### src/rtl/sort_ctrl_if.sv
// sort_ctrl_if: upstream stream, array control/readout and downstream stream of the sort controller.
// master = controller side, slave = surrounding source/array/consumer side.
interface sort_ctrl_if #(
    parameter int DATA_W = 32,
    parameter int CNT_W  = 4
);
    logic [DATA_W-1:0] in_data;
    logic              in_valid;
    logic              in_last;
    logic              in_ready;
    logic              arr_clr;
    logic              arr_en;
    logic [DATA_W-1:0] arr_new_data;
    logic [CNT_W-1:0]  arr_rd_idx;
    logic [DATA_W-1:0] arr_rd_data;
    logic [DATA_W-1:0] out_data;
    logic              out_valid;
    logic              out_last;
    logic              out_ready;
    logic              busy;
    logic [CNT_W-1:0]  count;
    logic              overflow;

    modport master (
        input  in_data, in_valid, in_last, arr_rd_data, out_ready,
        output in_ready, arr_clr, arr_en, arr_new_data, arr_rd_idx,
               out_data, out_valid, out_last, busy, count, overflow
    );

    modport slave (
        output in_data, in_valid, in_last, arr_rd_data, out_ready,
        input  in_ready, arr_clr, arr_en, arr_new_data, arr_rd_idx,
               out_data, out_valid, out_last, busy, count, overflow
    );
endinterface

### src/rtl/sort_ctrl.sv
// sort_ctrl: clears the sorting-cell array, loads one batch, waits for the ripple to settle,
// then drains the cells in index order onto a valid/ready stream.
module sort_ctrl #(
    parameter int DATA_W     = 32,
    parameter int DEPTH      = 8,
    parameter int CNT_W      = 4,
    parameter int SETTLE_CYC = 2
) (
    input logic        clk,
    input logic        rst,
    sort_ctrl_if.master bus
);
    localparam logic [2:0] S_IDLE   = 3'd0;
    localparam logic [2:0] S_CLEAR  = 3'd1;
    localparam logic [2:0] S_LOAD   = 3'd2;
    localparam logic [2:0] S_SETTLE = 3'd3;
    localparam logic [2:0] S_DRAIN  = 3'd4;
    localparam int SW = $clog2(SETTLE_CYC + 1);

    logic [2:0]        r_state;
    logic              r_arr_en;
    logic [DATA_W-1:0] r_new_data;
    logic [CNT_W-1:0]  r_idx;
    logic [CNT_W-1:0]  r_cnt;
    logic              r_ovf;
    logic [SW-1:0]     r_set;
    logic              w_in_hs;
    logic              w_full;
    logic              w_last;

    assign w_in_hs = (r_state == S_LOAD) && bus.in_valid;
    assign w_full  = r_cnt == CNT_W'(DEPTH - 1);
    assign w_last  = (r_state == S_DRAIN) && (r_idx == r_cnt - 1'b1);

    always_ff @(posedge clk) begin
        if (rst) begin
            r_state    <= S_IDLE;
            r_arr_en   <= 1'b0;
            r_new_data <= '0;
            r_idx      <= '0;
            r_cnt      <= '0;
            r_ovf      <= 1'b0;
            r_set      <= '0;
        end else begin
            r_arr_en <= w_in_hs;
            case (r_state)
                S_IDLE: if (bus.in_valid) r_state <= S_CLEAR;
                S_CLEAR: begin
                    r_cnt   <= '0;
                    r_ovf   <= 1'b0;
                    r_idx   <= '0;
                    r_state <= S_LOAD;
                end
                S_LOAD: if (w_in_hs) begin
                    r_new_data <= bus.in_data;
                    r_cnt      <= r_cnt + 1'b1;
                    if (bus.in_last || w_full) begin
                        r_state <= S_SETTLE;
                        r_set   <= '0;
                    end
                    if (w_full && !bus.in_last) r_ovf <= 1'b1;
                end
                // settle window starts on the cycle of the final insert pulse
                S_SETTLE: if (r_set == SW'(SETTLE_CYC - 1)) begin
                    r_state <= S_DRAIN;
                    r_idx   <= '0;
                end else begin
                    r_set <= r_set + 1'b1;
                end
                S_DRAIN: if (bus.out_ready) begin
                    r_idx <= r_idx + 1'b1;
                    if (w_last) r_state <= S_IDLE;
                end
                default: r_state <= S_IDLE;
            endcase
        end
    end

    assign bus.in_ready     = r_state == S_LOAD;
    assign bus.arr_clr      = r_state == S_CLEAR;
    assign bus.arr_en       = r_arr_en;
    assign bus.arr_new_data = r_new_data;
    assign bus.arr_rd_idx   = r_idx;
    assign bus.out_data     = bus.arr_rd_data;
    assign bus.out_valid    = r_state == S_DRAIN;
    assign bus.out_last     = w_last;
    assign bus.busy         = r_state != S_IDLE;
    assign bus.count        = r_cnt;
    assign bus.overflow     = r_ovf;
endmodule
### src/flat_wrapper.sv
// flat-port wrapper written by rule: the top's interface ports become plain ports
module sort_ctrl_flat 
#(
    parameter int DATA_W     = 32,
    parameter int DEPTH      = 8,
    parameter int CNT_W      = 4,
    parameter int SETTLE_CYC = 2
)
  (clk, rst, bus_in_data, bus_in_valid, bus_in_last, bus_arr_rd_data, bus_out_ready, bus_in_ready, bus_arr_clr, bus_arr_en, bus_arr_new_data, bus_arr_rd_idx, bus_out_data, bus_out_valid, bus_out_last, bus_busy, bus_count, bus_overflow);
  sort_ctrl_if #(.DATA_W(DATA_W), .CNT_W(CNT_W)) bus_i ();
  input logic clk;
  input logic rst;
  input wire logic [$bits(bus_i.in_data)-1:0] bus_in_data;
  input wire logic [$bits(bus_i.in_valid)-1:0] bus_in_valid;
  input wire logic [$bits(bus_i.in_last)-1:0] bus_in_last;
  input wire logic [$bits(bus_i.arr_rd_data)-1:0] bus_arr_rd_data;
  input wire logic [$bits(bus_i.out_ready)-1:0] bus_out_ready;
  output wire logic [$bits(bus_i.in_ready)-1:0] bus_in_ready;
  output wire logic [$bits(bus_i.arr_clr)-1:0] bus_arr_clr;
  output wire logic [$bits(bus_i.arr_en)-1:0] bus_arr_en;
  output wire logic [$bits(bus_i.arr_new_data)-1:0] bus_arr_new_data;
  output wire logic [$bits(bus_i.arr_rd_idx)-1:0] bus_arr_rd_idx;
  output wire logic [$bits(bus_i.out_data)-1:0] bus_out_data;
  output wire logic [$bits(bus_i.out_valid)-1:0] bus_out_valid;
  output wire logic [$bits(bus_i.out_last)-1:0] bus_out_last;
  output wire logic [$bits(bus_i.busy)-1:0] bus_busy;
  output wire logic [$bits(bus_i.count)-1:0] bus_count;
  output wire logic [$bits(bus_i.overflow)-1:0] bus_overflow;
  assign bus_i.in_data = bus_in_data;
  assign bus_i.in_valid = bus_in_valid;
  assign bus_i.in_last = bus_in_last;
  assign bus_i.arr_rd_data = bus_arr_rd_data;
  assign bus_i.out_ready = bus_out_ready;
  assign bus_in_ready = bus_i.in_ready;
  assign bus_arr_clr = bus_i.arr_clr;
  assign bus_arr_en = bus_i.arr_en;
  assign bus_arr_new_data = bus_i.arr_new_data;
  assign bus_arr_rd_idx = bus_i.arr_rd_idx;
  assign bus_out_data = bus_i.out_data;
  assign bus_out_valid = bus_i.out_valid;
  assign bus_out_last = bus_i.out_last;
  assign bus_busy = bus_i.busy;
  assign bus_count = bus_i.count;
  assign bus_overflow = bus_i.overflow;
  sort_ctrl #(.DATA_W(DATA_W), .DEPTH(DEPTH), .CNT_W(CNT_W), .SETTLE_CYC(SETTLE_CYC)) u_core (.clk(clk), .rst(rst), .bus(bus_i));
endmodule
### config.mk
export PLATFORM = ihp-sg13g2
export DESIGN_NAME = sort_ctrl_flat
export DESIGN_NICKNAME = d
export VERILOG_FILES = /design/src/rtl/sort_ctrl_if.sv /design/src/rtl/sort_ctrl.sv /design/src/flat_wrapper.sv
export SDC_FILE = /design/constraint.sdc
export NUM_CORES = 1
export LEC_CHECK = 0
export ABC_AREA = 1
export BUFFER_PORTS_ARGS = -buffer_cell sg13g2_buf_2
export CORE_MARGIN = 20
export CORE_UTILIZATION = 39
export CTS_BUF_LIST = sg13g2_buf_2 sg13g2_buf_4 sg13g2_buf_8
export CTS_CLUSTER_DIAMETER = 150
export DETAILED_ROUTE_END_ITERATION = 16
export GPL_TIMING_DRIVEN = 1
export PLACE_DENSITY = 0.69
export SLEW_MARGIN = 20
export SYNTH_ARGS = -nofsm -noshare
export SYNTH_HDL_FRONTEND = slang
export SYNTH_SLANG_ARGS = --single-unit
### constraint.sdc
create_clock -name clk -period 1.4 [get_ports clk]
set_clock_uncertainty 0.05 [all_clocks]
set_input_delay 0.14 -clock clk [delete_from_list [all_inputs] [get_ports clk]]
set_output_delay 0.14 -clock clk [all_outputs]
set_load 0.01 [all_outputs]
### Word-level counts from Yosys, hierarchy flattened

Index checks and enable logic that the tools add are counted.

| word-level totals | value |
|---|---|
| input port bits | 69 |
| word-level logic and storage cells | 61 |
| flip-flop bits (word level) | 47 |
| output and inout bits | 79 |

| operators by class | value |
|---|---|
| eq/ne operators | 15 |
| reductions and logical operators | 16 |
| $add $sub $neg | 4 |
| multiplexer cells | 19 |

Operators by type and width:

| operator | count |
|---|---|
| 3-bit 2-to-1 mux | 6 |
| 3-bit case mux with 5 select lines | 1 |
| 4-bit 2-to-1 mux | 3 |
| 4-bit case mux with 3 select lines | 1 |
| 2-bit by 1-bit inequality test with 1-bit output, second input constant | 5 |
| 4-bit by 1-bit adder with 4-bit output, second input constant | 2 |
| 4-bit case mux with 2 select lines | 1 |
| 3-bit by 2-bit == test with 1-bit output, second input constant | 2 |
| 2-bit 2-to-1 mux | 3 |
| 2-bit inequality test, second input constant | 3 |
| 3-bit AND reduction | 2 |
| 6-bit AND reduction | 1 |
| 3-bit nonzero test | 2 |
| 4-bit by 3-bit == test with 1-bit output, second input constant | 1 |
| 4-bit == test | 1 |
| 2-bit case mux with 2 select lines | 1 |
| 2-bit AND reduction | 2 |
| 4-bit AND reduction | 1 |
| 2-bit nonzero test | 2 |
| 4-bit by 1-bit subtractor with 4-bit output, second input constant | 1 |
| 3-bit by 1-bit == test with 1-bit output, second input constant | 1 |
| 3-bit == test, second input constant | 1 |
| 1-bit logical AND | 3 |
| 3-bit logical NOT | 1 |
| 6 further kinds | 7 |

### Longest topological paths before layout

Gate-level depths: netlist of the first run.

| logic depth | value |
|---|---|
| word-level depth | 6 |
| gate-level depth with buffers | 12 |
| depth with buffers taken out | 12 |

### Worst setup path after synthesis of the first run

OpenSTA, ideal clock, no wires.

| timing path | value |
|---|---|
| path kind | flip-flop to flip-flop |
| from | register u_core.r_state[1] |
| to | register u_core.r_state[1] |
| clock period less this slack | 1.137 ns |
| data required time | 1.230 ns |
| arrival time | 0.966 ns |
| stages on the path, launching flop included | 11 |
| setup slack | 0.263 ns |
| path buffers | 0 |
| setup time | 0.120 ns |
| cell sequence | dfrbpq_1 > nor3_2 > inv_2 > nor2_2 > nor2b_2 > nand3_1 > nand2_2 > nand2_2 > nand2_1 > nand2_1 > nor2b_1 |

| between the ends | value |
|---|---|
| longest elaborated chain between the ends | 4 |
| elaborated cells on any way between the ends | 15 |
| those cells by class | 10 x eq/ne; 1 x mux; 4 x reduce/logical |

RTL lines:

| what | RTL line | RTL |
|---|---|---|
| start: declaration | sort_ctrl.sv:20 | `logic [2:0] r_state;` |
| start signal: assignment | sort_ctrl.sv:37 | `r_state <= S_IDLE;` |
| start signal: assignment | sort_ctrl.sv:47 | `S_IDLE: if (bus.in_valid) r_state <= S_CLEAR;` |
| start signal: assignment | sort_ctrl.sv:52 | `r_state <= S_LOAD;` |
| 3-bit == test (*) | -- |  |
| via bus_out_valid | flat_wrapper.sv:24 | `output wire logic [$bits(bus_i.out_valid)-1:0] bus_out_valid;` |
| 1-bit logical AND | sort_ctrl.sv:33 | `assign w_last = (r_state == S_DRAIN) && (r_idx == r_cnt - 1'b1);` |
| 2-bit by 1-bit inequality test with 1-bit output (no line) | -- |  |
| 6-bit AND reduction (no line) | -- |  |

The timed path passes the listed nets; every way through them passes the cells marked *.
A chain may end at the register's enable or synchronous reset.

### Worst setup path after layout of the first run

| timing path | value |
|---|---|
| from | register u_core.r_state[2] |
| to | register u_core.r_ovf (netlist: u_core.bus.overflow) |

| between the ends | value |
|---|---|
| longest elaborated chain between the ends | 4 |
| elaborated cells on any way between the ends | 8 |
| those cells by class | 4 x eq/ne; 1 x mux; 3 x reduce/logical |

RTL lines:

| what | RTL line | RTL |
|---|---|---|
| 3-bit by 2-bit == test with 1-bit output | sort_ctrl.sv:31, sort_ctrl.sv:46 |  |
| 1-bit logical AND | sort_ctrl.sv:31 | `assign w_in_hs = (r_state == S_LOAD) && bus.in_valid;` |
| 2-bit by 1-bit inequality test with 1-bit output (no line) | -- |  |
| 3-bit AND reduction (no line) | -- |  |
| end signal: assignment | sort_ctrl.sv:42 | `r_ovf <= 1'b0;` |
| end signal: assignment | sort_ctrl.sv:50 | `r_ovf <= 1'b0;` |
| end signal: assignment | sort_ctrl.sv:61 | `if (w_full && !bus.in_last) r_ovf <= 1'b1;` |
| end: declaration | sort_ctrl.sv:25 | `logic r_ovf;` |

Several ways; a longest one is shown, not always the timed one.

==> results of run 1 <==
[flip-flops by register name, indices dropped and copies added (netlist names)]
register,count
u_core.bus.arr_en,1
u_core.bus.arr_rd_idx,4
u_core.bus.count,4
u_core.r_set,2
u_core.bus.overflow,1
u_core.r_state,3
u_core.bus.arr_new_data,32
[routing by layer]
metal   up-vias  share of wire [%]
Metal2      879                 51
Metal1     1132                  -
Metal3       34                 47
Metal4        0                1.3
Metal5        -                  0
[critical path: cells and delay by family, from the launching register on]
| kind | cells | cell delay, ps |
|---|---|---|
| and+or+nand+nor | 6 | 660 |
| AOI/OAI and AO/OA | 1 | 60 |
| buffers and inverters | 2 | 190 |
| DFF | 1 | 210 |
[final cells by class]
cell class                      instances  area, um^2  area share (%)
Tie cell                               47         341            6.28
Timing Repair Buffer                  108         987            18.2
Clock buffer                            9         131            2.41
Inverter                               51         285            5.25
Sequential cell                        47        2300            42.4
Multi-Input combinational cell        151        1380            25.4
Clock inverter                          1        5.44           0.100
[timing repair]
action / CTS / global route
endpoints found under the setup margin: 0 / 18
resized for setup: 0 / 0
setup buffers: 0 / 4
hold buffers: 0 / 3
hold endpoints to repair: 0 / 3
[kinds of logic after synthesis]
group / Yosys count / synth area share, %
AO/OA/AOI/OAI: 81 / 17.1
XOR/XNOR: 5 / 1.69
buffers and inverters: 94 / 14.4
flip-flops: 47 / 53.5
other: 1 / 0.169
AND/OR/NAND/NOR: 65 / 13.2
[per-stage QoR]
| step | setup WS (ps) | cells |
|---|---|---|
| finish | 93.9 | 414 |
| detailed placement | 84.6 | 397 |
| global placement | 161 | 397 |
| global route | -4.53 | 414 |
| CTS | 38.6 | 407 |
| floorplan | 263 | 339 |
[placed cells by master, fill, tap and decap left out, types with 3 or more instances in the layout]
cell type / synthesis / final
buf_4: 0 / 9
nor2_1: 13 / 13
a21oi_1: 43 / 43
nand2_2: 3 / 3
o21ai_1: 38 / 38
nor3_1: 9 / 9
dlygate4sd3_1: 0 / 3
buf_1: 39 / 16
nand3_1: 7 / 7
inv_1: 49 / 50
nor2b_1: 4 / 4
tiehi: 1 / 47
dfrbpq_1: 47 / 47
buf_2: 3 / 88
nor2_2: 3 / 3
nand2b_1: 7 / 7
xnor2_1: 5 / 5
nand2_1: 14 / 14
[where the power goes]
group / internal, uW / total (uW) / switching, uW
clock: 238 / 520 / 281
sequential: 2140 / 2240 / 106
combinational: 426 / 999 / 573
[worst min-delay path by stage]
stage / endpoint / slack [ps] / cells past startpoint
finish: u_core.bus.arr_new_data[0]$_SDFFE_PP0P_ / 20 / 3
global route: u_core.bus.arr_new_data[0]$_SDFFE_PP0P_ / 2 / 3
CTS: u_core.bus.arr_new_data[15]$_SDFFE_PP0P_ / 8 / 3
detailed placement: u_core.r_set[1]$_SDFFE_PP0P_ / 230 / 2
global placement: u_core.r_set[1]$_SDFFE_PP0P_ / 230 / 2
floorplan: u_core.r_state[0]$_SDFFE_PP0P_ / 140 / 1
==> summary.txt, run 1 <==
Max Transition Viols Final -> 0
Num ports -> 148
Share of cells above drive strength 1 -> 26.1%
Post-synthesis sequential area ratio -> 53.5%
Metal3 Usage GRT -> 9.79%
Vias per cell -> 4.94
Max stage delay on crit path -> 210 ps
Area post-placement -> 0.00521 mm^2
Tapcell Cnt -> 0
YS warnings -> 1
Wire per inst -> 21.7 um
Maximum buffer depth of the clock tree -> 2
# Max-Cap Violations -> 0
Die Width -> 145 um
Final hold slack -> 21.1 ps
LEAKAGE -> 0.347 uW
CTS tree -> built
Hpwl dp -> 7.30 mm
Detailed-route via count -> 2045
Worst skew pair latency -> 230 ps
Power density cells -> 693 mW/mm^2
Initial antenna violation count -> 0
Port Buffers -> 83
Mapped cell area -> 0.00431 mm^2
Most frequent CP cell -> nor2_1
Final instance area -> 0.00543 mm^2
Initial DRC count -> 107
Synth Instances -> 293
Remaining routing DRC violations -> 0
First-pass GRT wire length -> 13.3 mm
Critical Path AT -> 1360 ps
Netlist cell types -> 24
GR Util Metal4 -> 0.240%
WP data required -> 1450 ps
Worst vdd ir -> 0.00449 V
Yosys reg bits -> 47
Synth top area share -> 53.5%
Routability cong. -> 0.569
Vias in the first global route -> 2088
Synth cell count leaders -> inv_1, dfrbpq_1, a21oi_1
DRT Metal2 WL -> 4.62 mm
Fin nets -> 484
Final setup viols -> 0
Status -> complete, no violations
Max-fanout violation count -> 0
Crit Reg-Reg Endpoint -> u_core.bus.overflow$_SDFFE_PP0P_
Clock Root Buffer -> buf_4
HP Start -> bus_in_data[0]
Final Hold Vio Count -> 0
Syn Area/Cell -> 14.7 um^2
Antenna-violating nets left -> 0
Final core utilization -> 50.8%
# fillers -> 656
Pin count of the biggest net entering global routing -> 9
Worst Setup EP -> u_core.bus.overflow$_SDFFE_PP0P_
Total track usage -> 5.76%
Post-synth top area cell -> dfrbpq_1
Critical path origin -> u_core.r_state[2]$_SDFFE_PP0P_
Die height -> 145 um
Core area -> 0.0107 mm^2
Slew HR -> 91.9%
FF-to-FF path depth -> 9
Top FF cell, synth -> dfrbpq_1
Number of buffers created by CTS -> 9
Slowest-stage cell, CP -> dfrbpq_1
Pwr Total -> 3760 uW
Drt first pass iters -> 4
Setup TNS -> 0 ps
Final worst-path cycle share -> 93.3%
Global route hottest layer -> Metal2
Metal3 WL post-DR -> 4.25 mm
Metal4 wire length -> 113 um
Worst-path clk slew -> 50 ps
Minimum clock period -> 1310 ps
Area growth from synthesis to layout -> 26.1%
Actual slew at the worst max-slew pin -> 203 ps
Max Clk Rate -> 0.766 GHz
CP Class -> reg -> reg
# rows -> 27
Initial core utilization -> 40.3%
R2r setup slk -> 90 ps
Gr ovfl total -> 0
Tightest Hold Check Type -> in -> reg
Top-count cell post-synth -> inv_1
Final wirelength -> 8.98 mm
Critical-path cell list -> nor2_1 > nand2_2 > nor2_2 > buf_2 > nor2_1 > inv_1 > nand2b_1 > or2_1 > a21oi_1
Worst Path Max Fanout -> 5
RR Startpoint -> u_core.r_state[2]$_SDFFE_PP0P_
Clk sinks -> 47
H-Tree Depth -> 3
Ranking of synthesized cells by area -> dfrbpq_1, a21oi_1, o21ai_1, buf_1, inv_1
Die ar. -> 0.0210 mm^2
Metal2 Track Usage GR -> 13.4%
Worst Setup End Kind -> flop
CP Launch Type -> flop
N_diodes -> 0
Note: power is estimated with default switching activity, not from simulation.
==> inputs of run 2 (changes only) <==
--- a/config.mk
+++ b/config.mk
@@ -7,13 +7,13 @@
 export LEC_CHECK = 0
 export ABC_AREA = 1
 export BUFFER_PORTS_ARGS = -buffer_cell sg13g2_buf_2
-export CORE_MARGIN = 20
+export CORE_MARGIN = 24
 export CORE_UTILIZATION = 39
 export CTS_BUF_LIST = sg13g2_buf_2 sg13g2_buf_4 sg13g2_buf_8
 export CTS_CLUSTER_DIAMETER = 150
 export DETAILED_ROUTE_END_ITERATION = 16
 export GPL_TIMING_DRIVEN = 1
-export PLACE_DENSITY = 0.69
+export PLACE_DENSITY_LB_ADDON = 0.25
 export SLEW_MARGIN = 20
 export SYNTH_ARGS = -nofsm -noshare
 export SYNTH_HDL_FRONTEND = slang
==> run 2 against run 1 <==
  * Final cell count increased by 0.24%
  * Global-route usage shrank 0.52 points
  * Setup slack improved by 32 ps
  * Highest routed layer unchanged
==> summary.txt, run 2 (synthesized netlist as in run 1, its figures left out) <==
Worst-path clk slew -> 40 ps (about the same)
Share of cells above drive strength 1 -> 26.5% (+0.42 points)
Antenna-violating nets left -> 0 (unchanged)
WP data required -> 1210 ps (-240 ps)
Remaining routing DRC violations -> 0 (unchanged)
LEAKAGE -> 0.351 uW (+1.3%)
Max stage delay on crit path -> 220 ps (about the same)
Drt first pass iters -> 4 (unchanged)
# Max-Cap Violations -> 0 (unchanged)
Non-filler instance count after layout -> 415 (+0.24%)
Gr ovfl total -> 0 (unchanged)
Critical Path AT -> 1080 ps (-280 ps)
Metal4 wire length -> 85 um (-25%)
Initial core utilization -> 40.3% (unchanged)
Initial DRC count -> 106 (-0.93%)
# rows -> 27 (unchanged)
Final worst-path cycle share -> 91.0% (-2.3 points)
First-pass GRT wire length -> 13.6 mm (+2.2%)
Pin count of the biggest net entering global routing -> 9 (unchanged)
Worst vdd ir -> 0.00524 V (+17%)
N_diodes -> 0 (unchanged)
H-Tree Depth -> 3 (unchanged)
Worst Setup End Kind -> primary output
Worst Path Max Fanout -> 4 (-1)
Final setup viols -> 0 (unchanged)
Most common library cell in the layout ignoring fill and taps -> buf_2
Wire per inst -> 21.8 um (+0.43%)
Maximum buffer depth of the clock tree -> 2 (unchanged)
R2r setup slk -> 150 ps (+60 ps)
Die height -> 153 um (+5.5%)
Core area -> 0.0107 mm^2 (unchanged)
Fin nets -> 485 (+0.21%)
Most frequent cells in the layout -> buf_2, inv_1, tiehi
Crit path buf inv count -> 4 (+2)
Area growth from synthesis to layout -> 26.5%
Minimum clock period -> 1270 ps (-32.1 ps)
Max Transition Viols Final -> 0 (unchanged)
CP Launch Type -> flop
Clock Root Buffer -> buf_4
Initial antenna violation count -> 0 (unchanged)
Cell family with most CP delay -> simple AND/OR/NAND/NOR gates
Dpl cells -> 400 (+0.76%)
Hpwl dp -> 7.45 mm (+2.1%)
DRT Metal2 WL -> 4.83 mm (+4.6%)
Total track usage -> 5.23% (-0.52 points)
Final Hold Vio Count -> 0 (unchanged)
Vias per cell -> 4.77 (-3.4%)
Post-route worst setup slack -> 126 ps (+32.1 ps)
Slew HR -> 91.0% (-0.91 points)
Setup TNS -> 0 ps (unchanged)
Metal3 WL post-DR -> 4.12 mm (-2.9%)
Actual slew at the worst max-slew pin -> 226 ps (+22.8 ps)
Pwr Total -> 3770 uW (+0.25%)
Tapcell Cnt -> 0 (unchanged)
CTS tree -> built
Final wirelength -> 9.04 mm (+0.67%)
Slowest-stage cell, CP -> dfrbpq_2
Tightest Hold Check Type -> in -> reg
Max reg flops -> 32 (unchanged)
CP Class -> reg -> out
Critical-path cell list -> buf_1 > inv_1 > nand2_1 > nand2_2 > nand2b_1 > nand2_1 > nor2b_2 > nand3_1 > inv_1 > buf_2
Num ports -> 148 (unchanged)
Final hold slack -> 22.4 ps (+1.31 ps)
# fillers -> 640 (-2.4%)
Die ar. -> 0.0234 mm^2 (+11%)
Power density cells -> 693 mW/mm^2 (about the same)
Vias in the first global route -> 2177 (+4.3%)
Max Clk Rate -> 0.785 GHz (+2.5%)
Detailed-route via count -> 1980 (-3.2%)
Routability cong. -> 0.510 (-10%)
Worst skew pair latency -> 230 ps (about the same)
Pre-CTS setup slack -> 143 ps (+58.0 ps)
Top Layer Used -> Metal4
RSZ-0062 raised after global routing -> false
Status -> complete, no violations
Max-fanout violation count -> 0 (unchanged)
Clk sinks -> 47 (unchanged)
Number of buffers created by CTS -> 9 (unchanged)
Port Buffers -> 83 (unchanged)
Die Width -> 153 um (+5.5%)
==> run 2: cell types whose count changed in the layout (fill, tap and decap cells not counted) <==
cell	previous run	this run
buf_1	16	18
buf_2	88	87
buf_8	1	2
dfrbpq_1	47	46
dfrbpq_2	0	1
dlygate4sd3_1	3	2
nand2_1	14	13
nand2_2	3	4
==> run 2: what timing repair did <==
item,CTS,global route
endpoints found under the hold margin,0,2
endpoints found under the setup margin,0,3
setup buffers,0,3
hold buffers,0,2
resized for setup,0,2
==> run 2: per-stage QoR <==
step / util, % / instance area [um^2]
5_1_grt: 51.0 / 5450
3_5_place_dp: 49.2 / 5250
3_3_place_gp: 49.2 / 5250
2_1_floorplan: - / 4640
6_report: 51.0 / 5450
4_1_cts: 50.4 / 5390
==> run 2: final timing paths <==
path,end,cells after the start,startpoint
setup / recovery,bus_out_last,10,u_core.bus.count[0]$_SDFFE_PP0P_
hold / removal,u_core.bus.arr_new_data[19]$_SDFFE_PP0P_,3,bus_in_data[19]
setup reg to reg,u_core.r_state[1]$_SDFFE_PP0P_,10,u_core.bus.count[1]$_SDFFE_PP0P_
hold reg to reg,u_core.r_set[1]$_SDFFE_PP0P_,2,u_core.r_set[1]$_SDFFE_PP0P_
==> run 2: power by group <==
| group | internal, uW | total (uW) | switching (uW) |
|---|---|---|---|
| clock | 238 | 517 | 279 |
| combinational | 436 | 1010 | 574 |
| sequential | 2140 | 2240 | 105 |
==> run 2: routing by layer <==
metal | vias up | track usage, %
Metal4 | 0 | 0.116
Metal1 | 1140 | -
Metal3 | 19 | 9.05
Metal5 | - | 0
Metal2 | 821 | 12.1
==> run 2: worst min-delay path, stage by stage <==
cell	delay (ps)
buf_2	60
inv_1	30
a21oi_1	40
==> run 2: area by class of cell <==
class	count	area, um^2	share of cell area (%)
sequential	47	2300	42.3
multi-input combinational	151	1380	25.3
timing repair buffer	109	1000	18.4
tie	47	341	6.26
inverter	51	285	5.23
clock buffer	9	131	2.40
clock inverter	1	5.44	0.0999
==> inputs of run 3 (changes only) <==
--- a/config.mk
+++ b/config.mk
@@ -8,7 +8,7 @@
 export ABC_AREA = 1
 export BUFFER_PORTS_ARGS = -buffer_cell sg13g2_buf_2
 export CORE_MARGIN = 24
-export CORE_UTILIZATION = 39
+export CORE_UTILIZATION = 25
 export CTS_BUF_LIST = sg13g2_buf_2 sg13g2_buf_4 sg13g2_buf_8
 export CTS_CLUSTER_DIAMETER = 150
 export DETAILED_ROUTE_END_ITERATION = 16
==> run 3 against run 2 <==
  * Count of clock-buffer cells in the layout unchanged
  * Hold slack worse by 9.8 ps
  * Critical path depth is 3 lower
  * Total power up 2.6%
  * Clock power rose by 5.6%
  * Global-route usage down 0.96 points
  * Sequential share of layout area shrank 2.6 points
==> summary.txt, run 3 (synthesized netlist as in run 1, its figures left out) <==
First-pass GRT wire length -> 14.8 mm (+8.6%)
Gr ovfl total -> 0 (unchanged)
Maximum buffer depth of the clock tree -> 2 (unchanged)
Tightest Hold Check Type -> in -> reg
Number of buffers created by CTS -> 9 (unchanged)
# fillers -> 1147 (+79%)
Clk sinks -> 47 (unchanged)
Area post-placement -> 0.00531 mm^2 (+1.1%)
Most common library cell in the layout ignoring fill and taps -> buf_2
Final setup viols -> 0 (unchanged)
Critical-path cell list -> nor3_2 > inv_2 > nor2_2 > nor2b_2 > nand3_1 > inv_1 > buf_2
Initial core utilization -> 25.6% (-15 points)
CP Class -> reg -> out
Max reg flops -> 32 (unchanged)
N_diodes -> 0 (unchanged)
Pin count of the biggest net entering global routing -> 9 (unchanged)
Cell family with most CP delay -> simple AND/OR/NAND/NOR gates
Max-fanout violation count -> 0 (unchanged)
Initial DRC count -> 90 (-15%)
Remaining routing DRC violations -> 0 (unchanged)
CTS tree -> built
CP Launch Type -> flop
Initial antenna violation count -> 0 (unchanged)
Actual slew at the worst max-slew pin -> 210 ps (-15.9 ps)
Port Buffers -> 83 (unchanged)
Critical Path AT -> 1080 ps (about the same)
Wire per inst -> 22.6 um (+3.6%)
Pwr Total -> 3870 uW (+2.6%)
Final worst-path cycle share -> 90.5% (-0.47 points)
Die Width -> 179 um (+17%)
Power density cells -> 666 mW/mm^2 (-3.9%)
WP data required -> 1210 ps (about the same)
Area taken by multi-input logic gates -> 0.00138 mm^2 (-0.26%)
H-Tree Depth -> 3 (unchanged)
Worst skew pair latency -> 240 ps (about the same)
Area growth from synthesis to layout -> 35.0%
# Max-Cap Violations -> 0 (unchanged)
Vias in the first global route -> 2238 (+2.8%)
Final instance area -> 0.00581 mm^2 (+6.7%)
Tapcell Cnt -> 0 (unchanged)
Worst-path clk slew -> 50 ps (about the same)
# rows -> 34 (+26%)
Routability cong. -> 0.539 (+5.6%)
Crit path buf inv count -> 3 (-1)
Setup TNS -> 0 ps (unchanged)
LEAKAGE -> 0.711 uW (+100%)
Core area -> 0.0168 mm^2 (+58%)
Final core utilization -> 34.5% (-16 points)
Total track usage -> 4.28% (-0.96 points)
Die height -> 179 um (+17%)
Worst Path Max Fanout -> 6 (+2)
Drt first pass iters -> 4 (unchanged)
RSZ-0062 raised after global routing -> false
Register area -> 0.00231 mm^2 (about the same)
Most frequent cells in the layout -> buf_2, inv_1, tiehi
Num ports -> 148 (unchanged)
Vias per cell -> 4.85 (+1.7%)
Max stage delay on crit path -> 240 ps (+20 ps)
Final Hold Vio Count -> 0 (unchanged)
Slew HR -> 91.6% (+0.63 points)
Die ar. -> 0.0321 mm^2 (+37%)
Detailed-route via count -> 2105 (+6.3%)
Final wirelength -> 9.80 mm (+8.4%)
Slowest-stage cell, CP -> dfrbpq_1
Clock Root Buffer -> buf_4
Worst Setup End Kind -> primary output
Worst vdd ir -> 0.00565 V (+8.0%)
Dpl cells -> 401 (+0.25%)
Non-filler instance count after layout -> 434 (+4.6%)
Max Clk Rate -> 0.789 GHz (+0.52%)
Max Transition Viols Final -> 0 (unchanged)
Antenna-violating nets left -> 0 (unchanged)
Fin nets -> 504 (+3.9%)
Status -> complete, no violations
Minimum clock period -> 1270 ps (-6.54 ps)
Share of cells above drive strength 1 -> 26.0% (-0.47 points)
Hpwl dp -> 7.81 mm (+4.8%)
[run 3: changes by cell type in the layout (fill, tap and decap cells not counted), sizes merged]
cell         before  now
buf             116  115
dlygate4sd3       2   22
[run 3: power breakdown]
part | internal [uW] | switching (uW) | total, uW
sequential | 2140 | 105 | 2250
combinational | 492 | 587 | 1080
clock | 239 | 307 | 546
[run 3: what timing repair did]
action / in CTS / in global routing
resized for setup: 0 / 2
setup buffers: 0 / 1
hold endpoints to repair: 8 / 14
hold buffers: 8 / 14
endpoints found under the setup margin: 0 / 1
[run 3: worst register-to-register path: stages, from the launching register on]
cell and delay [ps]:
dfrbpq_1 240, nor3_2 140, inv_2 60, nor2_2 40, nor2b_2 90, nand3_1 130
buf_1 110, nand2_2 60, nand2_2 50, nand2_1 40, nand2_1 50, nor2b_1 50
[run 3: final timing paths]
| check | cells after the start | start | to | slack, ps |
|---|---|---|---|---|
| setup reg to reg | 11 | u_core.r_state[1]$_SDFFE_PP0P_ | u_core.r_state[1]$_SDFFE_PP0P_ | 170 |
| hold / removal | 3 | bus_in_data[1] | u_core.bus.arr_new_data[1]$_SDFFE_PP0P_ | 10 |
| hold reg to reg | 2 | u_core.r_set[1]$_SDFFE_PP0P_ | u_core.r_set[1]$_SDFFE_PP0P_ | 230 |
| setup / recovery | 7 | u_core.r_state[1]$_SDFFE_PP0P_ | bus_out_last | 130 |
[run 3: metal layers]
| metal | share of wire [%] | global-route usage, % | wire length, um | vias up |
|---|---|---|---|---|
| Metal5 | 0 | 0 | 0 | - |
| Metal1 | - | - | - | 1174 |
| Metal2 | 52 | 10.0 | 5080 | 907 |
| Metal3 | 47 | 7.31 | 4580 | 24 |
| Metal4 | 1.3 | 0.0712 | 131 | 0 |
[run 3: area by class of cell]
cell class,count,area share [%]
clock buffers,9,2.25
clock inverters,1,0.0936
inverters,51,4.90
multi-input cells,151,23.7
flip-flops and latches,47,39.7
tie cells,47,5.87
repair buffers,128,23.5
[run 3: through the flow]
step / worst slack, ps / hold slack (ps)
after floorplan: 263 / 143
after global placement: 193 / 224
after detailed placement: 192 / 226
after CTS: 67.2 / 0.849
after global routing: 13.5 / 1.70
final: 133 / 12.5
